This run uses the ASAP7 PDK with modified .lib files. The gates' delay, capacitance and power values were changed, so the results differ from those of the original ASAP7. The other PDK files (.lef, .gds, wire RC) are unchanged.

`src/rtl/crop_video_ctrl_pkg.sv`:
```
// Register map, window type and window validation for the crop_video controller.
package crop_video_ctrl_pkg;

  localparam int CV_COORD_W = 12;
  localparam int CV_FCNT_W  = 16;

  localparam logic [2:0] ADDR_X0     = 3'd0;
  localparam logic [2:0] ADDR_Y0     = 3'd1;
  localparam logic [2:0] ADDR_W      = 3'd2;
  localparam logic [2:0] ADDR_H      = 3'd3;
  localparam logic [2:0] ADDR_IMG_W  = 3'd4;
  localparam logic [2:0] ADDR_IMG_H  = 3'd5;
  localparam logic [2:0] ADDR_CTRL   = 3'd6;
  localparam logic [2:0] ADDR_COMMIT = 3'd7;

  typedef struct packed {
    logic [CV_COORD_W-1:0] x0;
    logic [CV_COORD_W-1:0] y0;
    logic [CV_COORD_W-1:0] w;
    logic [CV_COORD_W-1:0] h;
    logic [CV_COORD_W-1:0] img_w;
    logic [CV_COORD_W-1:0] img_h;
  } crop_win_t;

  typedef enum logic {
    ST_IDLE = 1'b0,
    ST_RUN  = 1'b1
  } ctrl_state_e;

  // One extra bit on the sums so x0+w cannot wrap past the image edge.
  function automatic logic win_valid(input crop_win_t win);
    logic [CV_COORD_W:0] x_end;
    logic [CV_COORD_W:0] y_end;
    x_end = {1'b0, win.x0} + {1'b0, win.w};
    y_end = {1'b0, win.y0} + {1'b0, win.h};
    return (win.w != '0) && (win.h != '0) &&
           (x_end <= {1'b0, win.img_w}) && (y_end <= {1'b0, win.img_h});
  endfunction

endpackage

```
`src/rtl/crop_video_ctrl_if.sv`:
```
// Config-agent write port plus the snooped AXI-Stream input handshake.
interface crop_video_ctrl_if #(
  parameter int COORD_W = 12
);
  logic               cfg_valid;
  logic               cfg_ready;
  logic [2:0]         cfg_addr;
  logic [COORD_W-1:0] cfg_wdata;
  logic               mon_valid;
  logic               mon_ready;
  logic               mon_user;
  logic               mon_last;

  modport master (
    output cfg_valid, cfg_addr, cfg_wdata,
    output mon_valid, mon_ready, mon_user, mon_last,
    input  cfg_ready
  );

  modport slave (
    input  cfg_valid, cfg_addr, cfg_wdata,
    input  mon_valid, mon_ready, mon_user, mon_last,
    output cfg_ready
  );
endinterface

```
`src/rtl/crop_video_frame_tracker.sv`:
```
// Follows frame position from AXIS beats; flags end of frame and SOF arriving mid-frame.
module crop_video_frame_tracker #(
  parameter int COORD_W = 12
) (
  input  logic               clk,
  input  logic               rst,
  input  logic               mon_valid_i,
  input  logic               mon_ready_i,
  input  logic               mon_user_i,
  input  logic               mon_last_i,
  input  logic [COORD_W-1:0] img_h_i,
  output logic               eof_beat_o,
  output logic               in_frame_o,
  output logic               sync_err_o
);

  logic               in_frame_q, in_frame_d;
  logic               sync_err_q, sync_err_d;
  logic [COORD_W-1:0] pix_cnt_q, pix_cnt_d;
  logic [COORD_W-1:0] line_cnt_q, line_cnt_d;
  logic               beat, sof_beat;
  logic [COORD_W-1:0] line_base;

  assign beat     = mon_valid_i & mon_ready_i;
  assign sof_beat = beat & mon_user_i;
  // An SOF beat restarts the line count before its own EOL is considered.
  assign line_base  = sof_beat ? '0 : line_cnt_q;
  assign eof_beat_o = beat & mon_last_i & (img_h_i != '0) &
                      (line_base == img_h_i - COORD_W'(1));

  always_comb begin
    in_frame_d = in_frame_q;
    sync_err_d = sync_err_q;
    pix_cnt_d  = pix_cnt_q;
    line_cnt_d = line_cnt_q;
    if (sof_beat) begin
      sync_err_d = sync_err_q | in_frame_q | (pix_cnt_q != '0);
      in_frame_d = 1'b1;
    end
    if (beat) begin
      if (mon_last_i) begin
        pix_cnt_d = '0;
        if (eof_beat_o) begin
          in_frame_d = 1'b0;
          line_cnt_d = '0;
        end else begin
          line_cnt_d = line_base + COORD_W'(1);
        end
      end else begin
        pix_cnt_d = sof_beat ? COORD_W'(1) : pix_cnt_q + COORD_W'(1);
      end
    end
  end

  always_ff @(posedge clk or posedge rst) begin
    if (rst) begin
      in_frame_q <= 1'b0;
      sync_err_q <= 1'b0;
      pix_cnt_q  <= '0;
      line_cnt_q <= '0;
    end else begin
      in_frame_q <= in_frame_d;
      sync_err_q <= sync_err_d;
      pix_cnt_q  <= pix_cnt_d;
      line_cnt_q <= line_cnt_d;
    end
  end

  assign in_frame_o = in_frame_q;
  assign sync_err_o = sync_err_q;

endmodule

```
`src/rtl/crop_video_ctrl.sv`:
```
// Shadow/active crop window registers; new windows reach the datapath only on frame boundaries.
// state   | meaning
// ST_IDLE | nothing applied yet, no frame geometry: a commit applies at once
// ST_RUN  | window active: a commit waits until between frames or the EOF beat
module crop_video_ctrl
  import crop_video_ctrl_pkg::*;
#(
  parameter int COORD_W = CV_COORD_W,
  parameter int FCNT_W  = CV_FCNT_W
) (
  input  logic               clk,
  input  logic               rst,
  crop_video_ctrl_if.slave   bus,
  output logic [COORD_W-1:0] crop_x0_o,
  output logic [COORD_W-1:0] crop_y0_o,
  output logic [COORD_W-1:0] crop_w_o,
  output logic [COORD_W-1:0] crop_h_o,
  output logic               crop_en_o,
  output logic               commit_pending_o,
  output logic               cfg_err_o,
  output logic               sync_err_o,
  output logic [FCNT_W-1:0]  frame_cnt_o
);

  ctrl_state_e       state_q, state_d;
  crop_win_t         shadow_q, shadow_d;
  crop_win_t         active_q, active_d;
  logic              shadow_en_q, shadow_en_d;
  logic              crop_en_q, crop_en_d;
  logic              pending_q, pending_d;
  logic              cfg_err_q, cfg_err_d;
  logic [FCNT_W-1:0] frame_cnt_q, frame_cnt_d;

  logic cfg_hs, apply, eof_beat, in_frame;

  crop_video_frame_tracker #(.COORD_W(COORD_W)) u_tracker (
    .clk         (clk),
    .rst         (rst),
    .mon_valid_i (bus.mon_valid),
    .mon_ready_i (bus.mon_ready),
    .mon_user_i  (bus.mon_user),
    .mon_last_i  (bus.mon_last),
    .img_h_i     (active_q.img_h),
    .eof_beat_o  (eof_beat),
    .in_frame_o  (in_frame),
    .sync_err_o  (sync_err_o)
  );

  assign bus.cfg_ready = ~pending_q;
  assign cfg_hs        = bus.cfg_valid & ~pending_q;
  assign apply         = pending_q & ((state_q == ST_IDLE) | ~in_frame | eof_beat);

  always_comb begin
    state_d     = state_q;
    shadow_d    = shadow_q;
    shadow_en_d = shadow_en_q;
    active_d    = active_q;
    crop_en_d   = crop_en_q;
    pending_d   = pending_q;
    cfg_err_d   = cfg_err_q;
    frame_cnt_d = frame_cnt_q;

    if (cfg_hs) begin
      case (bus.cfg_addr)
        ADDR_X0:    shadow_d.x0    = bus.cfg_wdata;
        ADDR_Y0:    shadow_d.y0    = bus.cfg_wdata;
        ADDR_W:     shadow_d.w     = bus.cfg_wdata;
        ADDR_H:     shadow_d.h     = bus.cfg_wdata;
        ADDR_IMG_W: shadow_d.img_w = bus.cfg_wdata;
        ADDR_IMG_H: shadow_d.img_h = bus.cfg_wdata;
        ADDR_CTRL:  shadow_en_d    = bus.cfg_wdata[0];
        default: begin
          // A disabling commit carries no window, so there is nothing to validate.
          if (!shadow_en_q || win_valid(shadow_q)) begin
            pending_d = 1'b1;
            cfg_err_d = 1'b0;
          end else begin
            cfg_err_d = 1'b1;
          end
        end
      endcase
    end

    if (apply) begin
      if (shadow_en_q) active_d = shadow_q;
      crop_en_d   = shadow_en_q;
      pending_d   = 1'b0;
      frame_cnt_d = frame_cnt_q + FCNT_W'(1);
      state_d     = ST_RUN;
    end
  end

  always_ff @(posedge clk or posedge rst) begin
    if (rst) begin
      state_q     <= ST_IDLE;
      shadow_q    <= '0;
      shadow_en_q <= 1'b0;
      active_q    <= '0;
      crop_en_q   <= 1'b0;
      pending_q   <= 1'b0;
      cfg_err_q   <= 1'b0;
      frame_cnt_q <= '0;
    end else begin
      state_q     <= state_d;
      shadow_q    <= shadow_d;
      shadow_en_q <= shadow_en_d;
      active_q    <= active_d;
      crop_en_q   <= crop_en_d;
      pending_q   <= pending_d;
      cfg_err_q   <= cfg_err_d;
      frame_cnt_q <= frame_cnt_d;
    end
  end

  assign crop_x0_o        = active_q.x0;
  assign crop_y0_o        = active_q.y0;
  assign crop_w_o         = active_q.w;
  assign crop_h_o         = active_q.h;
  assign crop_en_o        = crop_en_q;
  assign commit_pending_o = pending_q;
  assign cfg_err_o        = cfg_err_q;
  assign frame_cnt_o      = frame_cnt_q;

endmodule
```
`src/flat_wrapper.sv`:
```
// flat-port wrapper written by rule: the top's interface ports become plain ports
module crop_video_ctrl_flat import crop_video_ctrl_pkg::*;
#(
  parameter int COORD_W = CV_COORD_W,
  parameter int FCNT_W  = CV_FCNT_W
)
  (clk, rst, crop_x0_o, crop_y0_o, crop_w_o, crop_h_o, crop_en_o, commit_pending_o, cfg_err_o, sync_err_o, frame_cnt_o, bus_cfg_valid, bus_cfg_addr, bus_cfg_wdata, bus_mon_valid, bus_mon_ready, bus_mon_user, bus_mon_last, bus_cfg_ready);
  crop_video_ctrl_if #(.COORD_W(COORD_W)) bus_i ();
  input  logic clk;
  input  logic rst;
  output logic [COORD_W-1:0] crop_x0_o;
  output logic [COORD_W-1:0] crop_y0_o;
  output logic [COORD_W-1:0] crop_w_o;
  output logic [COORD_W-1:0] crop_h_o;
  output logic crop_en_o;
  output logic commit_pending_o;
  output logic cfg_err_o;
  output logic sync_err_o;
  output logic [FCNT_W-1:0] frame_cnt_o;
  input wire logic [$bits(bus_i.cfg_valid)-1:0] bus_cfg_valid;
  input wire logic [$bits(bus_i.cfg_addr)-1:0] bus_cfg_addr;
  input wire logic [$bits(bus_i.cfg_wdata)-1:0] bus_cfg_wdata;
  input wire logic [$bits(bus_i.mon_valid)-1:0] bus_mon_valid;
  input wire logic [$bits(bus_i.mon_ready)-1:0] bus_mon_ready;
  input wire logic [$bits(bus_i.mon_user)-1:0] bus_mon_user;
  input wire logic [$bits(bus_i.mon_last)-1:0] bus_mon_last;
  output wire logic [$bits(bus_i.cfg_ready)-1:0] bus_cfg_ready;
  assign bus_i.cfg_valid = bus_cfg_valid;
  assign bus_i.cfg_addr = bus_cfg_addr;
  assign bus_i.cfg_wdata = bus_cfg_wdata;
  assign bus_i.mon_valid = bus_mon_valid;
  assign bus_i.mon_ready = bus_mon_ready;
  assign bus_i.mon_user = bus_mon_user;
  assign bus_i.mon_last = bus_mon_last;
  assign bus_cfg_ready = bus_i.cfg_ready;
  crop_video_ctrl #(.COORD_W(COORD_W), .FCNT_W(FCNT_W)) u_core (.clk(clk), .rst(rst), .bus(bus_i), .crop_x0_o(crop_x0_o), .crop_y0_o(crop_y0_o), .crop_w_o(crop_w_o), .crop_h_o(crop_h_o), .crop_en_o(crop_en_o), .commit_pending_o(commit_pending_o), .cfg_err_o(cfg_err_o), .sync_err_o(sync_err_o), .frame_cnt_o(frame_cnt_o));
endmodule
```
`config.mk`:
```
export PLATFORM = asap7
export DESIGN_NAME = crop_video_ctrl_flat
export DESIGN_NICKNAME = d
export VERILOG_FILES = /design/src/rtl/crop_video_ctrl_pkg.sv /design/src/rtl/crop_video_ctrl_if.sv /design/src/rtl/crop_video_frame_tracker.sv /design/src/rtl/crop_video_ctrl.sv /design/src/flat_wrapper.sv
export SDC_FILE = /design/constraint.sdc
export NUM_CORES = 1
export LEC_CHECK = 0
export BUFFER_PORTS_ARGS = -buffer_cell BUFx3_ASAP7_75t_R
export CAP_MARGIN = 25
export CORE_UTILIZATION = 30
export CORNER = TC
export CTS_CLUSTER_SIZE = 20
export DETAILED_ROUTE_END_ITERATION = 8
export HOLD_SLACK_MARGIN = 10.0
export PLACE_DENSITY = 0.54
export SLEW_MARGIN = 20
export SYNTH_ARGS = -nofsm -noshare
export SYNTH_HDL_FRONTEND = slang
export SYNTH_SLANG_ARGS = --single-unit
export TC_NLDM_LIB_FILES = /design/modified/asap7sc7p5t_AO_RVT_TT_nldm_211120.lib /design/modified/asap7sc7p5t_INVBUF_RVT_TT_nldm_220122.lib /design/modified/asap7sc7p5t_OA_RVT_TT_nldm_211120.lib /design/modified/asap7sc7p5t_SIMPLE_RVT_TT_nldm_211120.lib /design/modified/asap7sc7p5t_SEQ_RVT_TT_nldm_220123.lib
```
`constraint.sdc`:
```
# times in ps, capacitances in fF
create_clock -name clk -period 690 [get_ports clk]
set_input_delay 69 -clock clk [delete_from_list [all_inputs] [get_ports clk]]
set_output_delay 69 -clock clk [all_outputs]
set_load 5 [all_outputs]
```
`asap7_excerpts/config.mk`:
```
# Some lines of asap7/config.mk
# The design's config.mk overrides what is set with ?=.
export DONT_USE_CELLS          = *x1p*_ASAP7* *xp*_ASAP7*
export DONT_USE_CELLS          += SDF* ICG*
export MIN_ROUTING_LAYER       ?= M2
export MIN_CLK_ROUTING_LAYER   ?= M4
export MAX_ROUTING_LAYER       ?= M7
```
`asap7_excerpts/tech.lef`:
```
# Some lines of asap7/lef/asap7_tech_1x_201209.lef
LAYER M2
  TYPE ROUTING ;
  DIRECTION HORIZONTAL ;
  WIDTH 0.018 ;
  PITCH 0.045 0.036 ;
END M2
LAYER M3
  TYPE ROUTING ;
  DIRECTION VERTICAL ;
  PITCH 0.036 ;
  WIDTH 0.018 ;
END M3
LAYER M4
  TYPE ROUTING ;
  DIRECTION HORIZONTAL ;
  PITCH 0.048 ;
  WIDTH 0.024 ;
END M4
LAYER M5
  TYPE ROUTING ;
  DIRECTION VERTICAL ;
  PITCH 0.048 ;
  WIDTH 0.024 ;
END M5
LAYER M6
  TYPE ROUTING ;
  DIRECTION HORIZONTAL ;
  PITCH 0.064 ;
  WIDTH 0.032 ;
END M6
LAYER M7
  TYPE ROUTING ;
  DIRECTION VERTICAL ;
  PITCH 0.064 ;
  WIDTH 0.032 ;
  TYPE ROUTING ;
  DIRECTION VERTICAL ;
END M7
# Some lines of asap7/lef/asap7sc7p5t_28_R_1x_220121a.lef
SITE asap7sc7p5t
  CLASS CORE ;
  SIZE 0.054 BY 0.270 ;
END asap7sc7p5t
```
`asap7_excerpts/setRC.tcl`:
```
# Some lines of asap7/setRC.tcl
# kohm/um and fF/um, for estimates until the routed wires are extracted.
set_layer_rc -layer M2 -resistance 4.62311E-02 -capacitance 1.84542E-01
set_layer_rc -layer M3 -resistance 3.63251E-02 -capacitance 1.53955E-01
set_layer_rc -layer M4 -resistance 2.03083E-02 -capacitance 1.89434E-01
set_layer_rc -layer M5 -resistance 1.93005E-02 -capacitance 1.71593E-01
set_layer_rc -layer M6 -resistance 1.18619E-02 -capacitance 1.76146E-01
set_layer_rc -layer M7 -resistance 1.25311E-02 -capacitance 1.47030E-01
set_wire_rc -signal -resistance 3.23151E-02 -capacitance 1.73323E-01
set_wire_rc -clock -resistance 5.13971E-02 -capacitance 1.44549E-01
```
`asap7_excerpts/modified/cells.lib`:
```
/* Modified .lib (not the original ASAP7 values) */
/* An excerpt, not the whole library; the values are the modified ones that the flow read. Cells:
   for some kinds of gate, the type with the most total area after synthesis (run 1). It also covers
   part of the worst setup path after synthesis (run 1). Some of that path's arcs have their delay
   table, with only the index points near the path's slews and loads. Of an arc's conditions, only
   those that set its delay on the path are kept. Further tables are examples, with their first few
   index points only. All files have the units and conditions of the first. Other cells, attributes
   and tables are omitted. */
/* /design/modified/asap7sc7p5t_AO_RVT_TT_nldm_211120.lib (modified) */
library (asap7sc7p5t_AO_RVT_TT_nldm_211120) {
  delay_model : table_lookup;
  capacitive_load_unit (1,ff);
  leakage_power_unit : "1pW";
  time_unit : "1ps";
  voltage_unit : "1V";
  nom_voltage : 0.7;
  lu_table_template (delay_template_7x7_x1) {
    variable_1 : input_net_transition;
    variable_2 : total_output_net_capacitance;
  }
  cell (AO21x1_ASAP7_75t_R) {
    area : 0.08748;
    leakage_power () {
      value : 86.1464;
    }
    pin (Y) {
      direction : output;
      function : "(A1 * A2) + (B)";
      timing () {
        related_pin : "A2";
        timing_sense : positive_unate;
        timing_type : combinational;
        cell_fall (delay_template_7x7_x1) {
          index_1 ("20, 40");
          index_2 ("0.72, 1.44");
          values ( \
            "19.371, 21.8708", \
            "23.4692, 26.0763" \
          );
        }
      }
    }
    pin (A1) {
      direction : input;
      capacitance : 0.528224;
    }
    pin (A2) {
      direction : input;
      capacitance : 0.541519;
    }
    pin (B) {
      direction : input;
      capacitance : 0.5422;
    }
  }
}
/* /design/modified/asap7sc7p5t_INVBUF_RVT_TT_nldm_220122.lib (modified) */
library (asap7sc7p5t_INVBUF_RVT_TT_nldm_211120) {
  lu_table_template (delay_template_7x7_x1) {
    variable_1 : input_net_transition;
    variable_2 : total_output_net_capacitance;
  }
  cell (BUFx2_ASAP7_75t_R) {
    area : 0.0729;
    leakage_power () {
      value : 85.9484;
    }
    pin (Y) {
      direction : output;
      function : "A";
    }
    pin (A) {
      direction : input;
      capacitance : 0.769362;
    }
  }
  cell (BUFx3_ASAP7_75t_R) {
    area : 0.08748;
    pin (Y) {
      direction : output;
      function : "A";
      timing () {
        related_pin : "A";
        timing_sense : positive_unate;
        timing_type : combinational;
        cell_fall (delay_template_7x7_x1) {
          index_1 ("5, 10, 20, 40");
          index_2 ("1.44, 2.88, 5.76, 11.52");
          values ( \
            "14.9756, 16.98, 20.3629, 26.3479", \
            "16.4996, 18.5098, 21.8912, 27.8966", \
            "19.8203, 21.8128, 25.1755, 31.0285", \
            "25.4057, 27.5018, 30.9761, 37.0038" \
          );
        }
      }
    }
    pin (A) {
      direction : input;
      capacitance : 0.90661;
    }
  }
  cell (INVx1_ASAP7_75t_R) {
    area : 0.04374;
    leakage_power () {
      value : 34.2764;
    }
    pin (Y) {
      direction : output;
      function : "!A";
      timing () {
        related_pin : "A";
        timing_sense : negative_unate;
        timing_type : combinational;
        cell_rise (delay_template_7x7_x1) {
          index_1 ("5, 10, 20");
          index_2 ("0.72, 1.44, 2.88");
          values ( \
            "5.59479, 7.97141, 12.6162", \
            "7.04648, 9.40888, 14.0234", \
            "9.39049, 12.3676, 17.1433" \
          );
        }
      }
    }
    pin (A) {
      direction : input;
      capacitance : 0.595131;
    }
  }
}
/* /design/modified/asap7sc7p5t_OA_RVT_TT_nldm_211120.lib (modified) */
library (asap7sc7p5t_OA_RVT_TT_nldm_211120) {
  lu_table_template (delay_template_7x7_x1) {
    variable_1 : input_net_transition;
    variable_2 : total_output_net_capacitance;
  }
  power_lut_template (power_template_7x7_x1) {
    variable_1 : input_transition_time;
    variable_2 : total_output_net_capacitance;
  }
  cell (OA21x2_ASAP7_75t_R) {
    area : 0.10206;
    leakage_power () {
      value : 112.028;
    }
    pin (Y) {
      direction : output;
      function : "(A1 * B) + (A2 * B)";
      internal_power () {
        related_pin : "B";
        when : "(!A1 * A2)";
        rise_power (power_template_7x7_x1) {
          index_1 ("5, 10");
          index_2 ("1.44, 2.88");
          values ( \
            "0.109844, 0.115153", \
            "0.107503, 0.112651" \
          );
        }
      }
    }
    pin (A1) {
      direction : input;
      capacitance : 0.643433;
    }
    pin (A2) {
      direction : input;
      capacitance : 0.678474;
    }
    pin (B) {
      direction : input;
      capacitance : 0.664279;
    }
  }
  cell (OA31x2_ASAP7_75t_R) {
    area : 0.2187;
    pin (Y) {
      direction : output;
      function : "(A1 * B1) + (A2 * B1) + (A3 * B1)";
      timing () {
        related_pin : "A3";
        timing_sense : positive_unate;
        timing_type : combinational;
        cell_fall (delay_template_7x7_x1) {
          index_1 ("10, 20, 40");
          index_2 ("1.44, 2.88");
          values ( \
            "22.4329, 25.6262", \
            "24.9936, 28.172", \
            "29.6217, 32.8934" \
          );
        }
      }
    }
    pin (A1) {
      direction : input;
      capacitance : 1.02284;
    }
    pin (A2) {
      direction : input;
      capacitance : 1.02813;
    }
    pin (A3) {
      direction : input;
      capacitance : 1.23382;
    }
    pin (B1) {
      direction : input;
      capacitance : 0.582088;
    }
  }
}
/* /design/modified/asap7sc7p5t_SIMPLE_RVT_TT_nldm_211120.lib (modified) */
library (asap7sc7p5t_SIMPLE_RVT_TT_nldm_211120) {
  lu_table_template (delay_template_7x7_x1) {
    variable_1 : input_net_transition;
    variable_2 : total_output_net_capacitance;
  }
  power_lut_template (power_template_7x7_x1) {
    variable_1 : input_transition_time;
    variable_2 : total_output_net_capacitance;
  }
  cell (AND2x2_ASAP7_75t_R) {
    area : 0.08748;
    leakage_power () {
      value : 86.8759;
    }
    pin (Y) {
      direction : output;
      function : "(A * B)";
      timing () {
        related_pin : "B";
        timing_sense : positive_unate;
        timing_type : combinational;
        cell_rise (delay_template_7x7_x1) {
          index_1 ("40, 80");
          index_2 ("1.44, 2.88");
          values ( \
            "24.5159, 27.5956", \
            "30.1773, 33.2905" \
          );
        }
      }
    }
    pin (A) {
      direction : input;
      capacitance : 0.671823;
    }
    pin (B) {
      direction : input;
      capacitance : 0.731588;
    }
  }
  cell (MAJx2_ASAP7_75t_R) {
    area : 0.13122;
    leakage_power () {
      value : 76.69;
    }
    pin (Y) {
      direction : output;
      function : "(A * B) + (A * C) + (B * C)";
      timing () {
        related_pin : "A";
        timing_sense : positive_unate;
        timing_type : combinational;
        cell_rise (delay_template_7x7_x1) {
          index_1 ("5, 10, 20");
          index_2 ("1.44, 2.88");
          values ( \
            "17.4452, 20.5408", \
            "18.6327, 21.7222", \
            "21.2367, 24.3141" \
          );
        }
      }
    }
    pin (A) {
      direction : input;
      capacitance : 0.711165;
    }
    pin (B) {
      direction : input;
      capacitance : 1.34197;
    }
    pin (C) {
      direction : input;
      capacitance : 1.14122;
    }
  }
  cell (NAND2x1_ASAP7_75t_R) {
    area : 0.08748;
    leakage_power () {
      value : 60.2154;
    }
    pin (Y) {
      direction : output;
      function : "(!A) + (!B)";
      internal_power () {
        related_pin : "B";
        rise_power (power_template_7x7_x1) {
          index_1 ("5, 10");
          index_2 ("0.72, 1.44, 2.88");
          values ( \
            "0.172567, 0.179431, 0.184991", \
            "0.165778, 0.171156, 0.177377" \
          );
        }
      }
    }
    pin (A) {
      direction : input;
      capacitance : 1.04959;
    }
    pin (B) {
      direction : input;
      capacitance : 1.04975;
    }
  }
  cell (NAND3x2_ASAP7_75t_R) {
    area : 0.2916;
    pin (Y) {
      direction : output;
      function : "(!A) + (!B) + (!C)";
      timing () {
        related_pin : "C";
        timing_sense : negative_unate;
        timing_type : combinational;
        cell_rise (delay_template_7x7_x1) {
          index_1 ("10, 20, 40, 80");
          index_2 ("5.76, 11.52");
          values ( \
            "35.1094, 51.2906", \
            "39.9706, 56.1641", \
            "50.3873, 66.6612", \
            "68.8982, 87.4178" \
          );
        }
      }
    }
    pin (A) {
      direction : input;
      capacitance : 2.80247;
    }
    pin (B) {
      direction : input;
      capacitance : 2.73943;
    }
    pin (C) {
      direction : input;
      capacitance : 2.52775;
    }
  }
  cell (NOR2x1_ASAP7_75t_R) {
    area : 0.08748;
    leakage_power () {
      value : 46.7758;
    }
    pin (Y) {
      direction : output;
      function : "(!A * !B)";
      timing () {
        related_pin : "A";
        timing_sense : negative_unate;
        timing_type : combinational;
        cell_rise (delay_template_7x7_x1) {
          index_1 ("5, 10");
          index_2 ("0.72, 1.44, 2.88");
          values ( \
            "10.5406, 13.727, 20.0043", \
            "12.2483, 15.4599, 21.7698" \
          );
        }
      }
    }
    pin (A) {
      direction : input;
      capacitance : 0.971319;
    }
    pin (B) {
      direction : input;
      capacitance : 0.986665;
    }
  }
  cell (OR3x1_ASAP7_75t_R) {
    area : 0.08748;
    leakage_power () {
      value : 50.3811;
    }
    pin (Y) {
      direction : output;
      function : "(A) + (B) + (C)";
    }
    pin (A) {
      direction : input;
      capacitance : 0.816282;
    }
    pin (B) {
      direction : input;
      capacitance : 0.763226;
    }
    pin (C) {
      direction : input;
      capacitance : 0.76362;
    }
  }
  cell (OR4x1_ASAP7_75t_R) {
    area : 0.10206;
    pin (Y) {
      direction : output;
      function : "(A) + (B) + (C) + (D)";
      timing () {
        related_pin : "C";
        timing_sense : positive_unate;
        timing_type : combinational;
        cell_fall (delay_template_7x7_x1) {
          index_1 ("10, 20, 40");
          index_2 ("1.44, 2.88, 5.76");
          values ( \
            "32.0524, 37.2057, 45.8128", \
            "33.6411, 38.7804, 47.3957", \
            "36.6403, 41.7713, 50.3694" \
          );
        }
      }
    }
    pin (A) {
      direction : input;
      capacitance : 0.822721;
    }
    pin (B) {
      direction : input;
      capacitance : 0.76156;
    }
    pin (C) {
      direction : input;
      capacitance : 0.755932;
    }
    pin (D) {
      direction : input;
      capacitance : 0.78278;
    }
  }
  cell (TIEHIx1_ASAP7_75t_R) {
    area : 0.04374;
    leakage_power () {
      value : 0.73654;
    }
    pin (H) {
      direction : output;
      function : "1";
    }
  }
  cell (XNOR2x2_ASAP7_75t_R) {
    area : 0.16038;
    leakage_power () {
      value : 96.9802;
    }
    pin (Y) {
      direction : output;
      function : "(A * B) + (!A * !B)";
      timing () {
        related_pin : "B";
        timing_sense : negative_unate;
        timing_type : combinational;
        when : "!A";
        cell_fall (delay_template_7x7_x1) {
          index_1 ("5, 10");
          index_2 ("1.44, 2.88, 5.76");
          values ( \
            "39.2489, 43.4514, 50.2839", \
            "40.9551, 45.1186, 51.9572" \
          );
        }
      }
    }
    pin (A) {
      direction : input;
      capacitance : 0.924022;
    }
    pin (B) {
      direction : input;
      capacitance : 0.893331;
    }
  }
}
/* /design/modified/asap7sc7p5t_SEQ_RVT_TT_nldm_220123.lib (modified) */
library (asap7sc7p5t_SEQ_RVT_TT_nldm_220123) {
  lu_table_template (delay_template_7x7) {
    variable_1 : input_net_transition;
    variable_2 : total_output_net_capacitance;
  }
  power_lut_template (passive_power_template_7x1) {
    variable_1 : input_transition_time;
  }
  cell (DFFASRHQNx1_ASAP7_75t_R) {
    area : 0.37908;
    leakage_power () {
      value : 132.735;
    }
    pin (QN) {
      direction : output;
      function : "IQN";
      timing () {
        related_pin : "CLK";
        timing_sense : non_unate;
        timing_type : rising_edge;
        cell_rise (delay_template_7x7) {
          index_1 ("5, 10, 20");
          index_2 ("0.72, 1.44");
          values ( \
            "49.2346, 54.2137", \
            "50.8903, 55.8678", \
            "54.1115, 59.1056" \
          );
        }
      }
    }
    pin (CLK) {
      direction : input;
      capacitance : 0.513818;
      internal_power () {
        when : "(!D * !RESETN * !SETN * !QN)";
        rise_power (passive_power_template_7x1) {
          index_1 ("5, 10");
          values ( \
            "0.136177, 0.134695" \
          );
        }
      }
    }
    pin (D) {
      direction : input;
      capacitance : 0.623464;
    }
    pin (RESETN) {
      direction : input;
      capacitance : 0.821167;
    }
    pin (SETN) {
      direction : input;
      capacitance : 1.19819;
    }
    ff (IQN,IQNN) {
      clear : "!SETN";
      clocked_on : "CLK";
      next_state : "!D";
      preset : "!RESETN";
    }
  }
}
```
The following results are with the modified .lib, not the original.
## The excerpt's cells in the synthesized netlist (run 1)

Cells by type:

| cell type | number | area (um^2) |
|---|---|---|
| DFFASRHQNx1 | 179 | 67.855 |
| OA21x2 | 151 | 15.411 |
| NAND2x1 | 157 | 13.734 |
| XNOR2x2 | 46 | 7.377 |
| BUFx2 | 87 | 6.342 |
| INVx1 | 108 | 4.724 |
| OR3x1 | 53 | 4.636 |
| AO21x1 | 34 | 2.974 |
| AND2x2 | 32 | 2.799 |
| NOR2x1 | 28 | 2.449 |
| MAJx2 | 14 | 1.837 |
| OR4x1 | 12 | 1.225 |
| OA31x2 | 4 | 0.875 |
| NAND3x2 | 1 | 0.292 |
| BUFx3 | 3 | 0.262 |
| TIEHIx1 | 1 | 0.044 |
| types not in the excerpt (27) | 244 | 30.443 |
| total | 1154 | 163.281 |

## Cell delays on the worst setup path before layout (run 1)

OpenSTA, ideal clock, no wires.

- Kind: input to register
- Arrival at the input port: 69.0 ps

Arc by arc:

| cell type | pins | edges | slew at the input (ps) | load capacitance (fF) | cell delay (ps) |
|---|---|---|---|---|---|
| BUFx3 | A->Y | fall->fall | 0.0 | 8.21 | 21.4 |
| NAND3x2 | C->Y | fall->rise | 20.5 | 6.94 | 43.5 |
| AND2x2 | B->Y | rise->rise | 61.5 | 0.89 | 26.4 |
| XNOR2x2 | B->Y | rise->fall | 9.4 | 1.23 | 40.1 |
| OA31x2 | A3->Y | fall->fall | 13.3 | 1.68 | 23.8 |
| OR5x1 | A->Y | fall->fall | 12.8 | 3.22 | 40.1 |
| AO21x1 | A2->Y | fall->fall | 26.3 | 0.91 | 21.3 |
| BUFx3 | A->Y | fall->fall | 10.3 | 5.51 | 21.7 |
| OR2x2 | B->Y | fall->fall | 15.2 | 4.18 | 24.8 |
| OR4x1 | C->Y | fall->fall | 16.1 | 2.27 | 36.0 |
| OR2x2 | B->Y | fall->fall | 19.4 | 4.09 | 25.7 |
| OR4x1 | D->Y | fall->fall | 15.8 | 1.44 | 33.4 |
| XNOR2x1 | B->Y | fall->rise | 15.3 | 0.62 | 14.3 |

- Arrival: 441.5 ps
- Required time: 663.7 ps
- Path slack: 222.2 ps

The following results are with the modified .lib, not the original.
==> results of run 1 <==
-- cell usage after synthesis, drive strengths merged (3+ instances only) --
| library cell | count | area, sq um |
|---|---|---|
| DFFASRHQN | 179 | 67.9 |
| NAND2 | 157 | 13.7 |
| OA21 | 151 | 15.4 |
| INV | 108 | 4.72 |
| BUF | 90 | 6.60 |
| OR3 | 53 | 4.64 |
| XNOR2 | 50 | 8.08 |
| AO21 | 34 | 2.97 |
| AND2 | 32 | 2.80 |
| OR2 | 32 | 2.80 |
| NOR2 | 28 | 2.45 |
| OAI21 | 28 | 3.27 |
| XOR2 | 28 | 4.49 |
| AND3 | 26 | 2.29 |
| AND4 | 24 | 2.46 |
| AOI21 | 18 | 2.10 |
| MAJ | 14 | 1.84 |
| OA211 | 14 | 1.63 |
| OR4 | 12 | 1.22 |
| AO32 | 9 | 1.05 |
| AND5 | 8 | 1.11 |
| AO221 | 7 | 1.02 |
| OA22 | 7 | 1.02 |
| OR5 | 7 | 0.816 |
| AO211 | 6 | 1.40 |
| NAND3 | 6 | 1.09 |
| AOI22 | 4 | 0.583 |
| NOR3 | 4 | 0.642 |
| OA31 | 4 | 0.875 |
| AO22 | 3 | 0.394 |
-- stage by stage --
stage          area (sq um)  setup WS [ps]  power [mW]  utilization
2_1_floorplan           171            182        1.09            -
3_3_place_gp            178            168        1.19        0.329
3_5_place_dp            178            157        1.19        0.329
4_1_cts                 187            150        1.47        0.345
5_1_grt                 188           64.0        1.53        0.348
6_report                188           90.7        1.46        0.348
-- how the worst min path moves through the flow --
| stage | from | to | slack (ps) | depth (start not counted) |
|---|---|---|---|---|
| floorplan | u_core.u_tracker.sync_err_o | u_core.u_tracker.sync_err_o | 52 | 1 |
| global placement | u_core.u_tracker.sync_err_o | u_core.u_tracker.sync_err_o | 57 | 1 |
| detailed placement | u_core.u_tracker.sync_err_o | u_core.u_tracker.sync_err_o | 56 | 1 |
| CTS | rst | u_core.crop_y0_o[7] | 13 | 3 |
| global route | bus_cfg_wdata[8] | u_core.shadow_q[44] | 12 | 2 |
| finish | bus_cfg_wdata[8] | u_core.shadow_q[8] | 16 | 2 |
-- layout by cell type, fill, tap and decap left out, types with 5 or more instances in the layout --
cell,synthesis,final
AND3x1,25,25
AND2x2,32,32
OA22x2,7,7
TIEHIx1,1,179
BUFx2,87,15
MAJx2,14,14
AND4x1,23,23
NAND2x1,157,157
XOR2x2,28,28
AO221x1,7,7
DFFASRHQNx1,179,179
INVx1,108,107
BUFx3,3,90
AO21x1,34,34
OA211x2,14,14
OR3x1,53,53
BUFx16f,0,16
OR2x2,32,32
AND5x1,7,7
AO211x2,6,6
AO32x1,9,9
OR4x1,12,12
OR5x1,7,7
OAI21x1,28,28
NAND3x1,5,5
AOI21x1,18,18
OA21x2,151,151
NOR2x1,28,28
XNOR2x2,46,46
-- cells by family (layout without fill, tap and decap cells) --
family          Yosys count  after routing  synth area share
compound gates          293            293             0.203
flops                   179            179             0.416
other cells               1            179          0.000268
buf+inv                 198            250            0.0694
fa+ha+maj                16             16            0.0138
xor+xnor                 78             78            0.0770
simple gates            389            389             0.221
-- worst register-to-register path, stage by stage, from the launching register on --
cell	delay, ps
DFFASRHQNx1	77
AND4x2	51
AND5x2	49
OA211x2	30
OA31x2	27
OR5x1	26
AO21x1	63
NOR2x1	41
BUFx10	37
BUFx24	49
NAND2x1	100
OA21x2	26
-- final cells by class --
class / count / area [sq um] / share of cell area
repair buffers: 110 / 10.7 / 0.0569
clock inverters: 13 / 2.17 / 0.0116
inverters: 108 / 4.77 / 0.0254
tie cells: 179 / 7.83 / 0.0417
well taps: 172 / 5.02 / 0.0267
multi-input cells: 776 / 84.1 / 0.447
flip-flops and latches: 179 / 67.9 / 0.361
clock buffers: 19 / 5.54 / 0.0295
-- state kept, by name, indices dropped and copies added (netlist names), 12 cells and up --
| register | count |
|---|---|
| u_core.shadow_q | 72 |
| u_core.frame_cnt_o | 16 |
| u_core.active_q | 12 |
| u_core.crop_h_o | 12 |
| u_core.crop_w_o | 12 |
| u_core.crop_x0_o | 12 |
| u_core.crop_y0_o | 12 |
| u_core.u_tracker.line_cnt_q | 12 |
| u_core.u_tracker.pix_cnt_q | 12 |
-- power by group through the flow --
| stage | Sequential (mW) | Clock [mW] | Combinational (mW) |
|---|---|---|---|
| detailed placement | 0.375 | 0 | 0.819 |
| global placement | 0.376 | 0 | 0.812 |
| CTS | 0.373 | 0.274 | 0.823 |
| floorplan | 0.332 | 0 | 0.753 |
| finish | 0.371 | 0.267 | 0.820 |
| global route | 0.383 | 0.283 | 0.862 |
-- timing repair --
action	4_1_cts	5_1_grt
hold buffers	14	1
setup buffers	0	0
hold endpoints to repair	71	2
-- metal layers --
layer | up-vias | track usage | wire, microns
M2 | 6273 | 0.157 | 1430
M4 | 81 | 0.0224 | 262
M5 | 0 | 0.0206 | 108
M3 | 478 | 0.133 | 1720
M6 | 0 | 0 | 0
M7 | - | 0 | 0
M1 | 4117 | - | -
==> flow_metrics.env, run 1 <==
export IMPL_synth_area_sq_um=163
export IMPL_ir_drop_v=0.00242
export IMPL_cts_max_level=4
export IMPL_syn_to_final_growth_pct=15.1
export IMPL_crit_family="simple AND/OR/NAND/NOR gates"
export IMPL_p_sw_mw=0.779
export IMPL_path_depth=11
export IMPL_power_leakage_nw=80.0
export IMPL_numPortBuffers=90
export IMPL_cts_tree="done"
export IMPL_tns_ps=0
export IMPL_finClkSkew_ps=11.1
export IMPL_grt_use_total=0.0679
export IMPL_rows=86
export IMPL_fillerInstances=2615
export IMPL_cts_sinks=179
export IMPL_syn_avg_cell_area_sq_um=0.141
export IMPL_cts_buffers=17
export IMPL_maxCapViolations=0
export IMPL_start_util=0.302
export IMPL_end_kind="flip-flop"
export IMPL_final_antenna_net_count=0
export IMPL_core_area_sq_um=540
export IMPL_synthArstFlopShare=1.00
export IMPL_vias_per_cell=7.04
export IMPL_netlist_instances=1154
export IMPL_fin_nets=1395
export IMPL_seq_area_frac_synth=0.416
export IMPL_crit_arrival_ps=663
export IMPL_worst_slew_pin_transition_ps=197
export IMPL_setup_viol=0
export IMPL_crit_type="reg2reg"
export IMPL_switching_share=0.534
export IMPL_clockPowerShare=0.183
export IMPL_clockBufferDepth=2
export IMPL_path_cells="AND4x2 -> AND5x2 -> OA211x2 -> OA31x2 -> OR5x1 -> AO21x1 -> NOR2x1 -> BUFx10 -> BUFx24 -> NAND2x1 -> OA21x2"
export IMPL_first_pass_iters=4
export IMPL_synth_ff_latch_count=179
export IMPL_crit_path_start_kind="flip-flop"
export IMPL_cp_startpoint="u_core.active_q[2]"
export IMPL_power_density_nw_per_um2=7760
export IMPL_grt_max_degree=119
export IMPL_fin_crit_ps=599
export IMPL_max_freq_mhz=1670
export IMPL_dieHeight_microns=25.3
export IMPL_max_stage_delay_ps=77
export IMPL_synth_cell_types=43
export IMPL_cts_resized=0
export IMPL_routed_wirelength_microns=3530
export IMPL_status="finished, final reports clean"
export IMPL_drive_above_1_share=0.351
export IMPL_wl_per_cell_microns=2.27
export IMPL_drt_iter0_drc=302
export IMPL_r2r_end="u_core.crop_x0_o[9]"
export IMPL_cp_required_ps=754
export IMPL_pwr_share_seq=0.254
export IMPL_grt_pass1_vias=9805
export IMPL_yosysWarnings=1
export IMPL_relSlewSlack=0.386
export IMPL_synthFlopType="DFFASRHQNx1"
export IMPL_rsz0062_at_grt="no"
export IMPL_comb_power_share=0.562
export IMPL_path_max_fanout=67
export IMPL_p_int_mw=0.679
export IMPL_ff2ff_path_depth=11
export IMPL_via_count=10900
export IMPL_ios=91
export IMPL_hold_path_class="in2reg"
export IMPL_reg2reg_from="u_core.active_q[2]"
export IMPL_finalNonFillerCells=1556
export IMPL_drc=0
export IMPL_dieArea_sq_um=642
export IMPL_grt_pass1_wl_microns=5430
export IMPL_detailed_place_hpwl_microns=2560
export IMPL_hold_viol=0
export IMPL_gp_congestion=0.567
export IMPL_cts_root_buf="BUFx8"
export IMPL_critPathSlowestCell="DFFASRHQNx1"
export IMPL_clk_pin_slew_worst_paths_ps=17
export IMPL_critPathBufInv=2
export IMPL_r2r_setup_slack_ps=91
export IMPL_holdWs_ps=15.6
export IMPL_placed_cells=1506
export IMPL_num_antenna_cells=0
export IMPL_period_share=0.869
export IMPL_slew_violations=0
export IMPL_crit_end="u_core.crop_x0_o[9]"
export IMPL_grt_overflow_total=0
export IMPL_die_width_microns=25.3
export IMPL_clock_latency_ps=90
Power figures use the tool's default switching activity.
==> inputs of run 2 (changes only) <==
--- a/config.mk
+++ b/config.mk
@@ -5,7 +5,7 @@
 export SDC_FILE = /design/constraint.sdc
 export NUM_CORES = 1
 export LEC_CHECK = 0
-export BUFFER_PORTS_ARGS = -buffer_cell BUFx3_ASAP7_75t_R
+export BUFFER_PORTS_ARGS = -buffer_cell BUFx2_ASAP7_75t_R
 export CAP_MARGIN = 25
 export CORE_UTILIZATION = 30
 export CORNER = TC
The following results are with the modified .lib, not the original.
==> run 2 against run 1 <==
Sequential power about the same. Non-clock buffer count decreased by 7. Global-route usage shrank 0.056 points. Die area unchanged. Clock power down 3%. Critical path depth shrank 1. Clock skew grew 2.7 ps. Via count up 0.26%. Clock-buffer cell count down 1. First-iteration DRC count down 28%. Largest cell class unchanged.
==> flow_metrics.env, run 2 (synthesized netlist as in run 1, its figures left out) <==
export IMPL_status="finished, final reports clean"
export IMPL_drt_iter0_drc=218
export IMPL_fin_nets=1388
export IMPL_hold_start="bus_cfg_wdata[9]"
export IMPL_stdcell_area_sq_um=185
export IMPL_hold_path_class="in2reg"
export IMPL_grt_overflow_total=0
export IMPL_holdPathStages=2
export IMPL_final_antenna_net_count=0
export IMPL_tns_ps=0
export IMPL_num_antenna_cells=0
export IMPL_gp_congestion=0.560
export IMPL_cp_required_ps=758
export IMPL_grt_pass1_vias=9644
export IMPL_reg2reg_from="u_core.active_q[2]"
export IMPL_dieArea_sq_um=642
export IMPL_r2r_end="u_core.crop_w_o[7]"
export IMPL_core_area_sq_um=540
export IMPL_cts_tree="done"
export IMPL_grt_use_total=0.0673
export IMPL_fin_crit_ps=565
export IMPL_dieHeight_microns=25.3
export IMPL_start_util=0.302
export IMPL_r2r_setup_slack_ps=125
export IMPL_crit_path_start_kind="flip-flop"
export IMPL_cts_sinks=179
export IMPL_via_count=11000
export IMPL_routed_wl_m3_microns=1700
export IMPL_drive_above_1_share=0.346
export IMPL_finalNonFillerCells=1549
export IMPL_routed_wirelength_microns=3520
export IMPL_vias_per_cell=7.09
export IMPL_p_total_mw=1.44
export IMPL_ff2ff_path_depth=10
export IMPL_grt_max_degree=96
export IMPL_final_cell_mix="DFFASRHQNx1, TIEHIx1, NAND2x1, OA21x2, INVx1"
export IMPL_wl_per_cell_microns=2.27
export IMPL_clockBufferDepth=2
export IMPL_cts_max_level=4
export IMPL_hold_viol=0
export IMPL_syn_to_final_growth_pct=13.3
export IMPL_power_density_nw_per_um2=7790
export IMPL_ios=91
export IMPL_crit_arrival_ps=632
export IMPL_cts_root_buf="BUFx8"
export IMPL_crit_type="reg2reg"
export IMPL_holdPathEnd="u_core.shadow_q[45]"
export IMPL_m4_length_microns=223
export IMPL_largest_register_ffs=72
export IMPL_relSlewSlack=0.372
export IMPL_worst_slew_pin_transition_ps=201
export IMPL_slew_violations=0
export IMPL_clock_latency_ps=90
export IMPL_setup_viol=0
export IMPL_max_freq_mhz=1770
export IMPL_rows=86
export IMPL_finClkSkew_ps=13.8
export IMPL_power_leakage_nw=76.0
export IMPL_wl_m2_microns=1480
export IMPL_grt_pass1_wl_microns=5390
export IMPL_path_max_fanout=17
export IMPL_rsz0062_at_grt="no"
export IMPL_clk_pin_slew_worst_paths_ps=14
export IMPL_placed_cells=1511
export IMPL_cts_buffers=17
export IMPL_first_pass_iters=4
export IMPL_period_share=0.818
export IMPL_numPortBuffers=90
export IMPL_regMostFlops="u_core.shadow_q"
export IMPL_detailed_place_hpwl_microns=2550
export IMPL_ir_drop_v=0.00215
export IMPL_postPlaceCellArea_sq_um=177
export IMPL_die_width_microns=25.3
export IMPL_maxCapViolations=0
export IMPL_cts_setup_buffers=0
export IMPL_end_kind="flip-flop"
export IMPL_drc=0
## run 2: changes by cell type in the layout (fill, tap and decap cells not counted), sizes merged
cell / before / now
CKINVDC: 4 / 2
BUF: 129 / 121
INV: 117 / 120
## run 2: final cells by class
class	instances	area, sq um
Tap cell	172	5.02
Tie cell	179	7.83
Clock buffer	18	5.42
Clock inverter	14	1.66
Fill cell	2588	355
Inverter	108	4.77
Sequential cell	179	67.9
Timing Repair Buffer	103	8.46
Multi-Input combinational cell	776	84.1
## run 2: worst max-delay path by stage
stage	slack [ps]	cells after the start	end	start
CTS	121	10	u_core.crop_h_o[8]	u_core.active_q[2]
detailed placement	119	11	u_core.crop_w_o[4]	bus_mon_user
global placement	123	11	u_core.crop_w_o[7]	bus_mon_user
finish	125	10	u_core.crop_w_o[7]	u_core.active_q[2]
global route	101	10	u_core.crop_w_o[8]	u_core.active_q[2]
floorplan	182	1	u_core.active_q[0]	rst
## run 2: critical path, stage by stage (launching register included)
cell,delay (ps)
DFFASRHQNx1,78
AND4x2,51
AND5x2,47
OA211x2,29
OA31x2,27
OR5x1,27
AO21x1,65
NOR2x1,102
BUFx3,57
NAND2x1,26
OA21x2,25
## run 2: routing by layer
metal,part of all wire,track usage,vias up
M7,0,0,-
M4,0.063,0.0161,71
M5,0.033,0.0232,0
M3,0.48,0.129,458
M6,0,0,0
M1,-,-,4102
M2,0.42,0.161,6347
## run 2: timing repair
action	CTS	global route
hold buffers	2	2
hold endpoints to repair	3	20
gates resized for setup	0	0
## run 2: metrics by stage
step	hold WS, ps	setup slack [ps]	utilization
6_report	12.2	125	0.342
5_1_grt	10.6	101	0.342
4_1_cts	10.2	121	0.341
3_5_place_dp	56.1	119	0.327
3_3_place_gp	57.2	123	0.327
2_1_floorplan	51.9	182	-
## run 2: power breakdown
group          internal (mW)  switching, mW
Clock                  0.102          0.158
Sequential             0.213          0.159
Combinational          0.354          0.455
==> inputs of run 3 (changes only) <==
--- a/config.mk
+++ b/config.mk
@@ -12,7 +12,7 @@
 export CTS_CLUSTER_SIZE = 20
 export DETAILED_ROUTE_END_ITERATION = 8
 export HOLD_SLACK_MARGIN = 10.0
-export PLACE_DENSITY = 0.54
+export PLACE_DENSITY = 0.55
 export SLEW_MARGIN = 20
 export SYNTH_ARGS = -nofsm -noshare
 export SYNTH_HDL_FRONTEND = slang
==> constraint.sdc (replaced) <==
# times in ps, capacitances in fF
create_clock -name clk -period 470 [get_ports clk]
set_input_delay 47 -clock clk [delete_from_list [all_inputs] [get_ports clk]]
set_output_delay 47 -clock clk [all_outputs]
set_load 5 [all_outputs]
The following results are with the modified .lib, not the original.
==> run 3 against run 2 <==
Non-clock buffer count is 81 higher. Critical endpoint is now u_core.cfg_err_o. Largest cell class unchanged. Critical path depth is 1 higher. Utilization is 1.2 points higher. Clock skew hardly changed.
==> flow_metrics.env, run 3 (synthesized netlist as in run 1, its figures left out) <==
export IMPL_slew_violations=0
export IMPL_cts_sinks=179
export IMPL_grt_overflow_total=0
export IMPL_numPortBuffers=90
export IMPL_crit_type="reg2reg"
export IMPL_end_kind="flip-flop"
export IMPL_drt_iter0_drc=225
export IMPL_r2r_end="u_core.cfg_err_o"
export IMPL_cp_required_ps=535
export IMPL_maxCapViolations=0
export IMPL_power_density_nw_per_um2=11300
export IMPL_clock_latency_ps=90
export IMPL_hold_path_class="in2async"
export IMPL_num_antenna_cells=0
export IMPL_cts_max_level=4
export IMPL_status="finished, final reports clean"
export IMPL_reg2reg_from="u_core.shadow_q[61]"
export IMPL_grt_pass1_wl_microns=5560
export IMPL_dieArea_sq_um=642
export IMPL_crit_path_start_kind="flip-flop"
export IMPL_r2r_setup_slack_ps=18
export IMPL_comb_power_share=0.601
export IMPL_cts_buffers=17
export IMPL_worst_slew_pin_transition_ps=206
export IMPL_die_width_microns=25.3
export IMPL_first_pass_iters=4
export IMPL_use_m2=0.163
export IMPL_postPlaceCellArea_sq_um=181
export IMPL_routed_wirelength_microns=3630
export IMPL_largest_register_ffs=72
export IMPL_fin_crit_ps=452
export IMPL_p_int_mw=1.02
export IMPL_final_cell_mix="DFFASRHQNx1, TIEHIx1, NAND2x1, OA21x2, BUFx2"
export IMPL_clk_pin_slew_worst_paths_ps=14
export IMPL_finClkSkew_ps=13.8
export IMPL_final_antenna_net_count=0
export IMPL_gr_usage_m4=0.0220
export IMPL_hold_viol=0
export IMPL_switching_share=0.530
export IMPL_ff2ff_path_depth=11
export IMPL_dieHeight_microns=25.3
export IMPL_tns_ps=0
export IMPL_rows=86
export IMPL_cts_root_buf="BUFx8"
export IMPL_crit_end="u_core.cfg_err_o"
export IMPL_grt_pass1_vias=10300
export IMPL_grt_use_total=0.0695
export IMPL_grtUsagem3=0.135
export IMPL_busiest_layer="M2"
export IMPL_max_freq_mhz=2210
export IMPL_ios=91
export IMPL_regMostFlops="u_core.shadow_q"
export IMPL_power_leakage_nw=80.9
export IMPL_grt_max_degree=68
export IMPL_layout_setup_ws_ps=18.4
export IMPL_vias_per_cell=6.96
export IMPL_place_ws_ps=25.7
export IMPL_crit_arrival_ps=517
export IMPL_p_sw_mw=1.15
export IMPL_core_area_sq_um=540
export IMPL_path_max_fanout=8
export IMPL_clockPowerShare=0.177
export IMPL_gp_congestion=0.579
export IMPL_stdcell_area_sq_um=192
export IMPL_period_share=0.961
export IMPL_cp_startpoint="u_core.shadow_q[61]"
export IMPL_relSlewSlack=0.357
export IMPL_wl_per_cell_microns=2.23
export IMPL_via_count=11300
export IMPL_fin_nets=1469
export IMPL_setup_viol=0
export IMPL_drc=0
export IMPL_rsz0062_at_grt="no"
export IMPL_ir_drop_v=0.00304
export IMPL_detailed_place_hpwl_microns=2690
export IMPL_cts_tree="done"
export IMPL_syn_to_final_growth_pct=17.4
export IMPL_pwr_share_seq=0.221
export IMPL_drive_above_1_share=0.384
export IMPL_start_util=0.302
export IMPL_clockBufferDepth=2
==> run 3: cell count changes in the layout (fill, tap and decap cells not counted), sizes merged <==
cell / before / now
INV: 120 / 111
BUF: 121 / 208
CKINVDC: 2 / 4
==> run 3: timing repair <==
item                      in CTS  in global routing
hold buffers                  34                  3
resized for setup              0                  0
setup buffers                  0                  0
hold endpoints to repair     141                  4
==> run 3: worst min path at each step <==
stage / endpoint / slack, ps / start / cells past startpoint
after floorplan: u_core.u_tracker.sync_err_o / 52 / u_core.u_tracker.sync_err_o / 1
after global placement: u_core.u_tracker.sync_err_o / 59 / u_core.u_tracker.sync_err_o / 1
after detailed placement: u_core.u_tracker.sync_err_o / 60 / u_core.u_tracker.sync_err_o / 1
after CTS: u_core.u_tracker.pix_cnt_q[0] / 10 / bus_mon_last / 5
after global routing: u_core.shadow_en_q / 10 / bus_cfg_addr[0] / 3
final: u_core.shadow_q[44] / 12 / rst / 4
==> run 3: per-stage QoR <==
stage                     instances  hold slack, ps  power [mW]  utilization
final                          1629            11.5        2.17        0.355
after global routing           1629            10.1        2.27        0.355
after CTS                      1626            10.2        2.18        0.354
after detailed placement       1561            59.8        1.78        0.336
after global placement         1561            58.7        1.77        0.336
after floorplan                1332            51.9        1.59            -
==> run 3: power by group through the flow <==
stage | Combinational, mW | Clock (mW) | Sequential (mW)
2_1_floorplan | 1.11 | 0 | 0.487
3_3_place_gp | 1.29 | 0 | 0.483
3_5_place_dp | 1.30 | 0 | 0.484
4_1_cts | 1.31 | 0.392 | 0.481
5_1_grt | 1.37 | 0.408 | 0.492
6_report | 1.30 | 0.385 | 0.480
==> run 3: worst max-delay path, cell delays in order (launching register included) <==
cell,delay (ps)
DFFASRHQNx1,76
OA211x2,49
OR5x1,45
AO21x1,40
AND4x1,25
OR4x1,31
XOR2x2,40
AND4x1,32
AO211x2,26
OA211x2,27
OA21x2,20
AO21x1,15
==> run 3: routing by layer <==
layer,vias to the layer above,wire length [microns]
M2,6560,1530
M4,73,243
M6,0,0
M1,4262,-
M7,-,0
M5,0,99
M3,437,1760
==> run 3: layout make-up <==
cell class	instances	area (sq um)
Sequential cell	179	67.9
Tap cell	172	5.02
Clock inverter	7	1.55
Timing Repair Buffer	184	14.5
Clock buffer	24	6.12
Tie cell	179	7.83
Fill cell	2606	349
Multi-Input combinational cell	776	84.1
Inverter	108	4.77
